File: config.mk
export PLATFORM = ihp-sg13g2
export DESIGN_NAME = ifft_cfg_sequencer
export DESIGN_NICKNAME = d
export VERILOG_FILES = /design/src/rtl/ifft_cfg_sequencer.sv
export SDC_FILE = /design/constraint.sdc
export NUM_CORES = 1
export LEC_CHECK = 0
export ABC_AREA = 1
export BUFFER_PORTS_ARGS = -buffer_cell sg13g2_buf_2
export CORE_MARGIN = 25
export CORE_UTILIZATION = 50
export DETAILED_ROUTE_END_ITERATION = 12
export PLACE_DENSITY = 0.95
export SLEW_MARGIN = 10
export SYNTH_ARGS = -nofsm -noshare
export SYNTH_HDL_FRONTEND = slang
export SYNTH_SLANG_ARGS = --single-unit
File: constraint.sdc
create_clock -name aclk -period 3.1 [get_ports aclk]
set_input_delay 0.62 -clock aclk [delete_from_list [all_inputs] [get_ports aclk]]
set_output_delay 0.62 -clock aclk [all_outputs]
set_load 0.01 [all_outputs]
File: src/rtl/ifft_cfg_sequencer.sv
// ifft_cfg_sequencer: sends a config word to the IFFT core, then gates NFFT-sample frames through with tlast regenerated.
module ifft_cfg_sequencer #(
  parameter int         NFFT        = 16,
  parameter logic [7:0] DEF_SCALE   = 8'hAA,
  parameter logic       DEF_FWD_INV = 1'b0
) (
  input  logic        aclk,
  input  logic        areset,
  input  logic [31:0] s_axis_data_tdata,
  input  logic        s_axis_data_tvalid,
  input  logic        s_axis_data_tlast,
  output logic        s_axis_data_tready,
  output logic [31:0] m_axis_data_tdata,
  output logic        m_axis_data_tvalid,
  output logic        m_axis_data_tlast,
  input  logic        m_axis_data_tready,
  output logic [15:0] m_axis_config_tdata,
  output logic        m_axis_config_tvalid,
  input  logic        m_axis_config_tready,
  input  logic [7:0]  cfg_scale,
  input  logic        cfg_fwd_inv,
  input  logic        cfg_update,
  output logic [15:0] frame_count,
  output logic        err_tlast_missing,
  output logic        err_tlast_unexpected,
  output logic        in_cfg
);
  localparam int CW = $clog2(NFFT);
  localparam logic [8:0] DEF_CFG = {DEF_SCALE, DEF_FWD_INV};
  typedef enum logic {CFG, DATA} state_t;
  state_t state_q, state_d;
  logic [CW-1:0] cnt_q, cnt_d;
  logic [15:0] frame_q, frame_d;
  logic pend_q, pend_d, em_q, eu_q, beat, last, apply;
  logic [8:0] next_q, next_d, active_q, active_d, cfg_in, cfg_new;
  // A new configuration only lands at a frame boundary or on a config handshake.
  always_comb begin
    cfg_in   = {cfg_scale, cfg_fwd_inv};
    beat     = state_q == DATA && s_axis_data_tvalid && m_axis_data_tready;
    last     = cnt_q == CW'(NFFT - 1);
    apply    = pend_q | cfg_update;
    cfg_new  = cfg_update ? cfg_in : next_q;
    state_d  = state_q;
    cnt_d    = cnt_q;
    frame_d  = frame_q;
    pend_d   = pend_q | cfg_update;
    next_d   = cfg_update ? cfg_in : next_q;
    active_d = active_q;
    if (state_q == CFG && m_axis_config_tready) begin
      if (apply) begin
        active_d = cfg_new;
        pend_d   = 1'b0;
      end else begin
        state_d = DATA;
        cnt_d   = '0;
      end
    end else if (beat) begin
      cnt_d   = last ? '0 : cnt_q + 1'b1;
      frame_d = last ? frame_q + 16'd1 : frame_q;
      if (last && apply) begin
        state_d  = CFG;
        active_d = cfg_new;
        pend_d   = 1'b0;
      end
    end
  end
  always_ff @(posedge aclk) begin
    if (areset) begin
      state_q  <= CFG;
      cnt_q    <= '0;
      frame_q  <= '0;
      pend_q   <= 1'b0;
      next_q   <= DEF_CFG;
      active_q <= DEF_CFG;
      em_q     <= 1'b0;
      eu_q     <= 1'b0;
    end else begin
      state_q  <= state_d;
      cnt_q    <= cnt_d;
      frame_q  <= frame_d;
      pend_q   <= pend_d;
      next_q   <= next_d;
      active_q <= active_d;
      em_q     <= beat & last & ~s_axis_data_tlast;
      eu_q     <= beat & ~last & s_axis_data_tlast;
    end
  end
  assign in_cfg               = state_q == CFG;
  assign m_axis_config_tvalid = in_cfg;
  assign m_axis_config_tdata  = {7'b0, active_q};
  assign s_axis_data_tready   = !in_cfg && m_axis_data_tready;
  assign m_axis_data_tvalid   = !in_cfg && s_axis_data_tvalid;
  assign m_axis_data_tdata    = s_axis_data_tdata;
  assign m_axis_data_tlast    = !in_cfg && last;
  assign frame_count          = frame_q;
  assign err_tlast_missing    = em_q;
  assign err_tlast_unexpected = eu_q;
endmodule

==> impl_metrics.py, run 1 <==
metrics = {
    "outcome": {
        "status": "finished clean",
    },
    "clocking": {
        "cts_setup_buffers": 0,
        "cts_tree": "built",
        "clkSlewWorstSetupHoldPaths_ns": 0.04,
        "clockRootBuffer": "buf_4",
        "h-tree-depth": 3,
        "cts_buffers": 9,
        "clockBufferDepth": 2,
        "clkLatencyLatePin_ns": 0.23,
        "cts_hold_buf": 0,
        "cts_sinks": 42,
        "ctsResizeCount": 0,
    },
    "grt": {
        "grtUsagemetal4_pct": 0.126,
        "grt_pass1_wl_um": 10400,
        "grt.metal3_usage_pct": 7.12,
        "busiest_layer": "Metal2",
        "metal2_usage_pct": 14.1,
        "grt_pass1_vias": 1641,
        "overflow": 0,
        "grtUsageTotal_pct": 5.12,
        "antenna_found_initial": 0,
        "grt_max_degree": 9,
    },
    "timing": {
        "setup_viol": 0,
        "finalMaxSlewViolations": 0,
        "max_freq_mhz": 567,
        "fin_crit_sh_pct": 56.9,
        "hold_viol_final": 0,
        "fin_crit_ns": 1.76,
        "timing.slew.headroom_pct": 92.6,
        "worst_slew_pin_slew_ns": 0.186,
        "fin_tns_setup_ns": 0,
        "rsz0062_at_grt": "false",
        "finClkSkew_ns": 0.00571,
        "drv_fanout": 0,
    },
    "cells_and_area": {
        "final_nets": 369,
        "antenna_cells": 0,
        "syn2layout_area_growth_pct": 17.7,
        "fillers": 384,
        "drive_above_1_share_pct": 20.0,
        "fin_cells": 325,
    },
    "critical_path": {
        "crit_type": "input port to register",
        "arrival_ns": 1.88,
        "worstPathMaxFanout": 6,
        "critPathLaunchType": "input port",
        "worstSetupEndpointType": "register",
        "required_ns": 3.21,
    },
    "pwr": {
        "ir_drop_uv": 2590,
        "powerDensity_mw_per_mm2": 237,
        "power_leakage_nw": 191,
    },
    "yosys": {
        "synth_xor_area_share_pct": 0.388,
        "yosysMostFrequentCell": "buf_1",
        "yosys.area.top_type": "dfrbpq_1",
        "synth_top_area_share_pct": 55.0,
        "synth.yosys.seq_area_share_pct": 55.0,
        "syn_inst": 253,
        "synth_area_mm2": 0.00374,
        "ys_types": 22,
        "synth.area.mux_share_pct": 0,
        "synth-simple-area-share_pct": 23.0,
        "ys.flop_type": "dfrbpq_1",
        "synth_comb_area_leader": "simple AND/OR/NAND/NOR gates",
        "syn_avg_cell_area_um2": 14.8,
        "synthTopCellsByArea": "dfrbpq_1, buf_1, nor2_1",
        "synth-compound-area-share_pct": 8.15,
        "synth_common_cells": "buf_1, dfrbpq_1, nor2_1",
        "ys_warn_count": 1,
        "synth-seq-cells": 42,
    },
    "detailed_routing": {
        "antenna_left": 0,
        "totalWireLength_um": 6910,
        "route.detailed.drc": 0,
        "route.vias.total": 1628,
        "firstDrtPassIters": 4,
        "vias_per_cell": 5.01,
        "wl_per_cell_um": 21.3,
        "drtIter0Drc": 93,
    },
    "placement": {
        "dp_hpwl_um": 5560,
        "dp_cells": 310,
        "gp_congestion": 0.495,
        "io_buffers": 47,
    },
    "worst_hold_path": {
        "holdCritPathClass": "register to register",
    },
    "floorplan": {
        "start_util_pct": 52.4,
        "chipWidth_um": 137,
        "core_area_mm2": 0.00715,
        "io_pins": 119,
        "std_cell_rows": 22,
        "die-area_mm2": 0.0186,
        "die_h_um": 137,
        "nWellTaps": 0,
    },
    "flow_run": {
        "maxCapViolations": 0,
    },
}
[metrics by stage]
stage | util (%) | hold slack (ns) | worst slack [ns] | cell area (um2) | power, mW
floorplan | - | 0.267 | 1.36 | 4080 | 0.805
global placement | 59.3 | 0.285 | 1.19 | 4240 | 0.811
CTS | 61.6 | 0.300 | 1.35 | 4400 | 1.05
detailed placement | 59.3 | 0.288 | 1.10 | 4240 | 0.814
global route | 61.6 | 0.307 | 1.18 | 4400 | 1.08
finish | 61.6 | 0.301 | 1.34 | 4400 | 1.04
[registers in the layout, indices dropped and copies added, names as in the netlist]
| signal | flops |
|---|---|
| next_q | 9 |
| active_q | 9 |
| cnt_q | 4 |
| frame_count | 16 |
| pend_q | 1 |
| err_tlast_missing | 1 |
| err_tlast_unexpected | 1 |
| state_q | 1 |
[critical path, cell delays in order]
cell and delay (ns):
buf_2 0.05, nand2_1 0.07, nor2b_2 0.11, nand2_2 0.13
nor3_2 0.14, nand4_1 0.20, nor3_2 0.18, nand2_2 0.09
nor2b_2 0.10, nand3_1 0.10, nor2b_1 0.09
[final timing paths]
check / to / cells after the start / startpoint / slack, ns
hold reg to reg: cnt_q[3] / 2 / cnt_q[3] / 0.30
setup reg to reg: frame_count[15] / 10 / cnt_q[0] / 1.47
hold / removal: cnt_q[3] / 2 / cnt_q[3] / 0.30
setup / recovery: frame_count[15] / 11 / m_axis_data_tready / 1.34
[cell families (layout without fill, tap and decap cells)]
family,count (synthesis),count (layout)
xor gates and xnor gates,1,1
AOI/OAI and AO/OA,33,33
other,2,49
DFF,42,42
buffers and inverters,74,99
and+or+nand+nor,101,101
[layer usage]
layer / share of wire [%] / wire length (um)
Metal2: 58 / 4000
Metal5: 0 / 0
Metal4: 1.4 / 99
Metal3: 41 / 2810
[layout by cell type (no fill, tap or decap), types with 3 or more instances in the layout]
cell	synthesis	routed
buf_2	0	47
inv_1	27	33
nor3_1	17	17
tiehi	1	42
tielo	1	7
a21oi_1	16	16
buf_1	47	10
nand2_1	21	21
nor3_2	3	3
buf_4	0	9
nand2_2	4	4
nor2_1	34	34
o21ai_1	16	16
nand3_1	3	3
nand2b_1	10	10
dfrbpq_1	42	42
[power by group]
group | internal, mW | total [mW] | switching (mW)
Clock | 0.112 | 0.235 | 0.122
Sequential | 0.741 | 0.745 | 0.00458
Combinational | 0.0221 | 0.0622 | 0.0401
Total | 0.875 | 1.04 | 0.167
[cell type report]
class                   count  area [um2]  share of cell area, %
clock buffers               9         131                   2.97
clock inverters             6        32.7                  0.742
inverters                  27         147                   3.34
multi-input cells         135        1180                   26.8
flip-flops and latches     42        2060                   46.7
tie cells                  49         356                   8.08
repair buffers             57         499                   11.3
Power figures use the tool's default switching activity.
==> run 2, diff against run 1 <==
--- a/config.mk
+++ b/config.mk
@@ -8,9 +8,9 @@
 export ABC_AREA = 1
 export BUFFER_PORTS_ARGS = -buffer_cell sg13g2_buf_2
 export CORE_MARGIN = 25
-export CORE_UTILIZATION = 50
+export CORE_UTILIZATION = 47
 export DETAILED_ROUTE_END_ITERATION = 12
-export PLACE_DENSITY = 0.95
+export PLACE_DENSITY = 0.9
 export SLEW_MARGIN = 10
 export SYNTH_ARGS = -nofsm -noshare
 export SYNTH_HDL_FRONTEND = slang
==> constraint.sdc (replaced) <==
create_clock -name aclk -period 1.8 [get_ports aclk]
set_input_delay 0.36 -clock aclk [delete_from_list [all_inputs] [get_ports aclk]]
set_output_delay 0.36 -clock aclk [all_outputs]
set_load 0.01 [all_outputs]
==> impl_metrics.py, run 2 (same netlist as run 1, synthesis figures left out) <==
metrics = {
    "detailed_routing": {
        "totalWireLength_um": 6940,
        "antenna_left": 0,
        "route.vias.total": 1615,
        "drtIter0Drc": 72,
        "firstDrtPassIters": 4,
        "wl_per_cell_um": 21.4,
        "route.detailed.drc": 0,
        "vias_per_cell": 4.97,
    },
    "critical_path": {
        "cp_common_cell": "nor3_2",
        "crit_type": "register to register",
        "arrival_ns": 1.68,
        "r2r-start": "cnt_q[0]",
        "critPathLaunchType": "register",
        "r2r-end": "frame_count[15]",
        "worstSetupEndpointType": "register",
        "max_stage_delay_ns": 0.22,
        "ff2ff_path_depth": 10,
        "worstPathMaxFanout": 5,
        "r2r_slack_ns": 0.23,
        "crit_end": "frame_count[15]",
        "crit_chain": "nand2_2 > nor3_2 > nand2_2 > nor3_2 > nand4_1 > nor3_2 > nand4_1 > nand2_1 > nand2_1 > nor2b_1",
        "worst-path-buf-inv": 0,
        "critPathSlowestCell": "dfrbpq_1",
        "crit_family": "simple AND/OR/NAND/NOR gates",
        "startpoint": "cnt_q[0]",
        "required_ns": 1.91,
        "path_depth": 10,
    },
    "cells_and_area": {
        "syn2layout_area_growth_pct": 17.7,
        "final_core_util_pct": 57.3,
        "seq_area_mm2": 0.00206,
        "layout_commonest_cell": "buf_2",
        "drive_above_1_share_pct": 20.0,
        "fillers": 428,
        "multi_input_area_mm2": 0.00118,
        "stdcell_area_mm2": 0.00440,
        "final_nets": 369,
        "antenna_cells": 0,
        "final_cell_mix": "buf_2, dfrbpq_1, tiehi",
        "largest_reg_flops": 16,
    },
    "pwr": {
        "p_total_mw": 1.79,
        "combPwrFrac_pct": 5.8,
        "switching_share_pct": 16.0,
        "netSwitchingPower_uw": 287,
        "power_frac_clock_pct": 22.7,
        "internal_power_mw": 1.51,
        "power_leakage_nw": 222,
        "powerDensity_mw_per_mm2": 407,
        "pwr-share-seq_pct": 71.5,
        "ir_drop_uv": 1830,
    },
    "timing": {
        "fin_crit_ns": 1.57,
        "fin_worst_hold_slack_ns": 0.258,
        "finalMaxSlewViolations": 0,
        "max_freq_mhz": 637,
        "setup_viol": 0,
        "fin_tns_setup_ns": 0,
        "timing.slew.headroom_pct": 92.5,
        "hold_viol_final": 0,
        "finClkSkew_ns": 0.00627,
        "fin_crit_sh_pct": 87.2,
        "rsz0062_at_grt": "false",
        "drv_fanout": 0,
        "worst_slew_pin_slew_ns": 0.188,
    },
    "floorplan": {
        "io_pins": 119,
        "start_util_pct": 48.7,
        "std_cell_rows": 23,
        "core_area_mm2": 0.00768,
        "die_h_um": 139,
        "die-area_mm2": 0.0194,
        "chipWidth_um": 139,
        "nWellTaps": 0,
    },
    "grt": {
        "grt_pass1_vias": 1619,
        "grt.metal3_usage_pct": 7.27,
        "grt_max_degree": 9,
        "grtUsagemetal4_pct": 0.117,
        "metal2_usage_pct": 13.4,
        "grt_pass1_wl_um": 10600,
        "grtUsageTotal_pct": 5.02,
        "overflow": 0,
        "busiest_layer": "Metal2",
        "antenna_found_initial": 0,
    },
    "placement": {
        "gp_congestion": 0.542,
        "dp_hpwl_um": 5740,
        "io_buffers": 47,
        "placed_area_mm2": 0.00424,
    },
    "worst_hold_path": {
        "hp-start": "s_axis_data_tlast",
        "holdCritPathClass": "input port to register",
    },
    "clocking": {
        "cts_buffers": 9,
        "clockRootBuffer": "buf_4",
        "ctsResizeCount": 0,
        "clkLatencyLatePin_ns": 0.23,
        "cts_hold_buf": 0,
        "h-tree-depth": 3,
        "clkSlewWorstSetupHoldPaths_ns": 0.05,
        "cts_setup_buffers": 0,
        "clockBufferDepth": 2,
        "cts_sinks": 42,
        "cts_tree": "built",
    },
    "outcome": {
        "status": "finished clean",
    },
    "flow_run": {
        "maxCapViolations": 0,
    },
}
==> run 2: power by group through the flow <==
stage	logic [mW]	clock network [mW]	registers [mW]
2_1_floorplan	0.0858	0	1.30
3_3_place_gp	0.0998	0	1.30
6_report	0.104	0.407	1.28
3_5_place_dp	0.102	0	1.30
4_1_cts	0.103	0.422	1.28
5_1_grt	0.119	0.464	1.28
==> run 2: worst min path at each step <==
stage,to,slack (ns),cells past startpoint
2_1_floorplan,cnt_q[3],0.27,2
3_3_place_gp,cnt_q[3],0.28,2
3_5_place_dp,cnt_q[3],0.28,2
4_1_cts,err_tlast_missing,0.24,2
5_1_grt,err_tlast_missing,0.23,2
6_report,err_tlast_missing,0.26,2
==> run 2: cell type report <==
| class | instances | area share [%] |
|---|---|---|
| multi-input cells | 135 | 26.8 |
| tie cells | 49 | 8.08 |
| clock buffers | 9 | 2.97 |
| inverters | 27 | 3.34 |
| flip-flops and latches | 42 | 46.7 |
| repair buffers | 57 | 11.3 |
| clock inverters | 6 | 0.742 |
==> run 2: stage by stage <==
stage	std cells	setup slack (ns)
final	325	0.231
after global routing	325	0.0987
after CTS	325	0.223
after detailed placement	310	0.0892
after global placement	310	0.185
after floorplan	300	0.323
==> run 2: routing by layer <==
metal   routed length [um]  vias up
Metal1                   -      888
Metal4                 138        0
Metal3                2870       30
Metal2                3930      697
Metal5                   0        -
==> run 3, diff against run 2 <==
==> constraint.sdc (replaced) <==
create_clock -name aclk -period 1.8 [get_ports aclk]
set_input_delay 0.09 -clock aclk [delete_from_list [all_inputs] [get_ports aclk]]
set_output_delay 0.09 -clock aclk [all_outputs]
set_load 0.01 [all_outputs]
==> impl_metrics.py, run 3 (same netlist as run 1, synthesis figures left out) <==
metrics = {
    "clocking": {
        "clkLatencyLatePin_ns": 0.22,
        "cts_tree": "built",
        "clockRootBuffer": "buf_4",
        "cts_sinks": 42,
        "h-tree-depth": 3,
        "cts_buffers": 9,
        "clkSlewWorstSetupHoldPaths_ns": 0.05,
        "clockBufferDepth": 2,
        "cts_setup_buffers": 0,
    },
    "pwr": {
        "powerDensity_mw_per_mm2": 406,
        "ir_drop_uv": 3420,
        "power_leakage_nw": 223,
    },
    "timing": {
        "drv_fanout": 0,
        "max_freq_mhz": 627,
        "worst_slew_pin_slew_ns": 0.194,
        "timing.slew.headroom_pct": 92.3,
        "fin_tns_setup_ns": 0,
        "rsz0062_at_grt": "false",
        "fin_crit_ns": 1.59,
        "hold_viol_final": 0,
        "finClkSkew_ns": 0.00548,
        "setup_viol": 0,
        "fin_crit_sh_pct": 88.6,
        "finalMaxSlewViolations": 0,
    },
    "critical_path": {
        "worstPathMaxFanout": 6,
        "arrival_ns": 1.71,
        "required_ns": 1.91,
        "critPathLaunchType": "register",
        "ff2ff_path_depth": 10,
        "r2r-start": "cnt_q[0]",
        "r2r-end": "frame_count[15]",
        "r2r_slack_ns": 0.21,
        "crit_type": "register to register",
        "worstSetupEndpointType": "register",
    },
    "cells_and_area": {
        "stdcell_area_mm2": 0.00441,
        "drive_above_1_share_pct": 20.0,
        "final_core_util_pct": 57.5,
        "final_nets": 369,
        "largest_reg_flops": 16,
        "fillers": 424,
        "antenna_cells": 0,
        "syn2layout_area_growth_pct": 17.9,
        "final_cell_mix": "buf_2, dfrbpq_1, tiehi",
        "layout_commonest_cell": "buf_2",
    },
    "worst_hold_path": {
        "hold_path_end": "next_q[3]",
        "hp-start": "areset",
        "holdCritPathClass": "input port to register",
        "holdPathStages": 2,
    },
    "detailed_routing": {
        "route.vias.total": 1579,
        "metal4_length_um": 85,
        "firstDrtPassIters": 4,
        "antenna_left": 0,
        "wl_metal3_um": 2820,
        "wl_metal2_um": 3840,
        "drtIter0Drc": 98,
        "totalWireLength_um": 6740,
        "wl_per_cell_um": 20.7,
        "vias_per_cell": 4.86,
        "route.detailed.drc": 0,
    },
    "placement": {
        "placed_area_mm2": 0.00423,
        "dp_hpwl_um": 5490,
        "io_buffers": 47,
        "gp_congestion": 0.547,
    },
    "flow_run": {
        "maxCapViolations": 0,
    },
    "floorplan": {
        "std_cell_rows": 23,
        "start_util_pct": 48.7,
        "die-area_mm2": 0.0194,
        "io_pins": 119,
        "nWellTaps": 0,
        "chipWidth_um": 139,
        "core_area_mm2": 0.00768,
        "die_h_um": 139,
    },
    "grt": {
        "overflow": 0,
        "grtUsageTotal_pct": 4.80,
        "grt_max_degree": 9,
        "grt_pass1_wl_um": 10400,
        "grt_pass1_vias": 1624,
        "antenna_found_initial": 0,
    },
    "outcome": {
        "status": "finished clean",
    },
}
-- run 3: changes by cell type in the layout (fill, tap and decap cells not counted) --
cell	previous run	this run
buf_1	10	9
dlygate4sd3_1	0	1
-- run 3: layout make-up --
cell class,count,area (um2),area share [%]
Sequential cell,42,2060,46.6
Multi-Input combinational cell,135,1180,26.8
Timing Repair Buffer,57,508,11.5
Tie cell,49,356,8.06
Inverter,27,147,3.33
Clock buffer,9,131,2.96
Clock inverter,6,32.7,0.740
-- run 3: per-stage QoR --
stage,hold WS [ns],setup WS (ns),instances,total power [mW]
after floorplan,0.149,0.431,300,1.39
after global placement,0.180,0.307,309,1.40
after detailed placement,0.180,0.229,309,1.40
after CTS,0.0245,0.214,325,1.81
after global routing,0.0189,0.0387,325,1.86
final,0.0352,0.206,325,1.79
-- run 3: what timing repair did --
| action | CTS | global route |
|---|---|---|
| hold buffers | 1 | 0 |
| hold endpoints to repair | 1 | 0 |
| gates resized for setup | 0 | 0 |
-- run 3: metal layers --
metal / share of wire [%] / global-route usage, %
Metal2: 57 / 12.4
Metal3: 42 / 7.31
Metal4: 1.3 / 0.117
Metal5: 0 / 0
-- run 3: critical path, stage by stage (launching register included) --
cell      delay [ns]
dfrbpq_1        0.22
nand2_2         0.10
nor3_2          0.14
nand2_2         0.14
nor3_2          0.14
nand4_1         0.21
nor3_2          0.17
nand2_2         0.09
nor2b_2         0.10
nand3_1         0.09
nor2b_1         0.08
-- run 3: power by group --
part / total (mW) / switching (mW) / internal (mW)
sequential: 1.28 / 0.00745 / 1.28
clock: 0.402 / 0.208 / 0.194
combinational: 0.106 / 0.0670 / 0.0388
-- run 3: worst max-delay path by stage --
stage | from | to | slack, ns | depth (start not counted)
floorplan | cnt_q[0] | frame_count[15] | 0.43 | 10
global placement | cnt_q[0] | frame_count[15] | 0.31 | 10
detailed placement | cnt_q[0] | frame_count[15] | 0.23 | 10
CTS | cnt_q[0] | frame_count[15] | 0.21 | 10
global route | cnt_q[0] | frame_count[15] | 0.04 | 10
finish | cnt_q[0] | frame_count[15] | 0.21 | 10
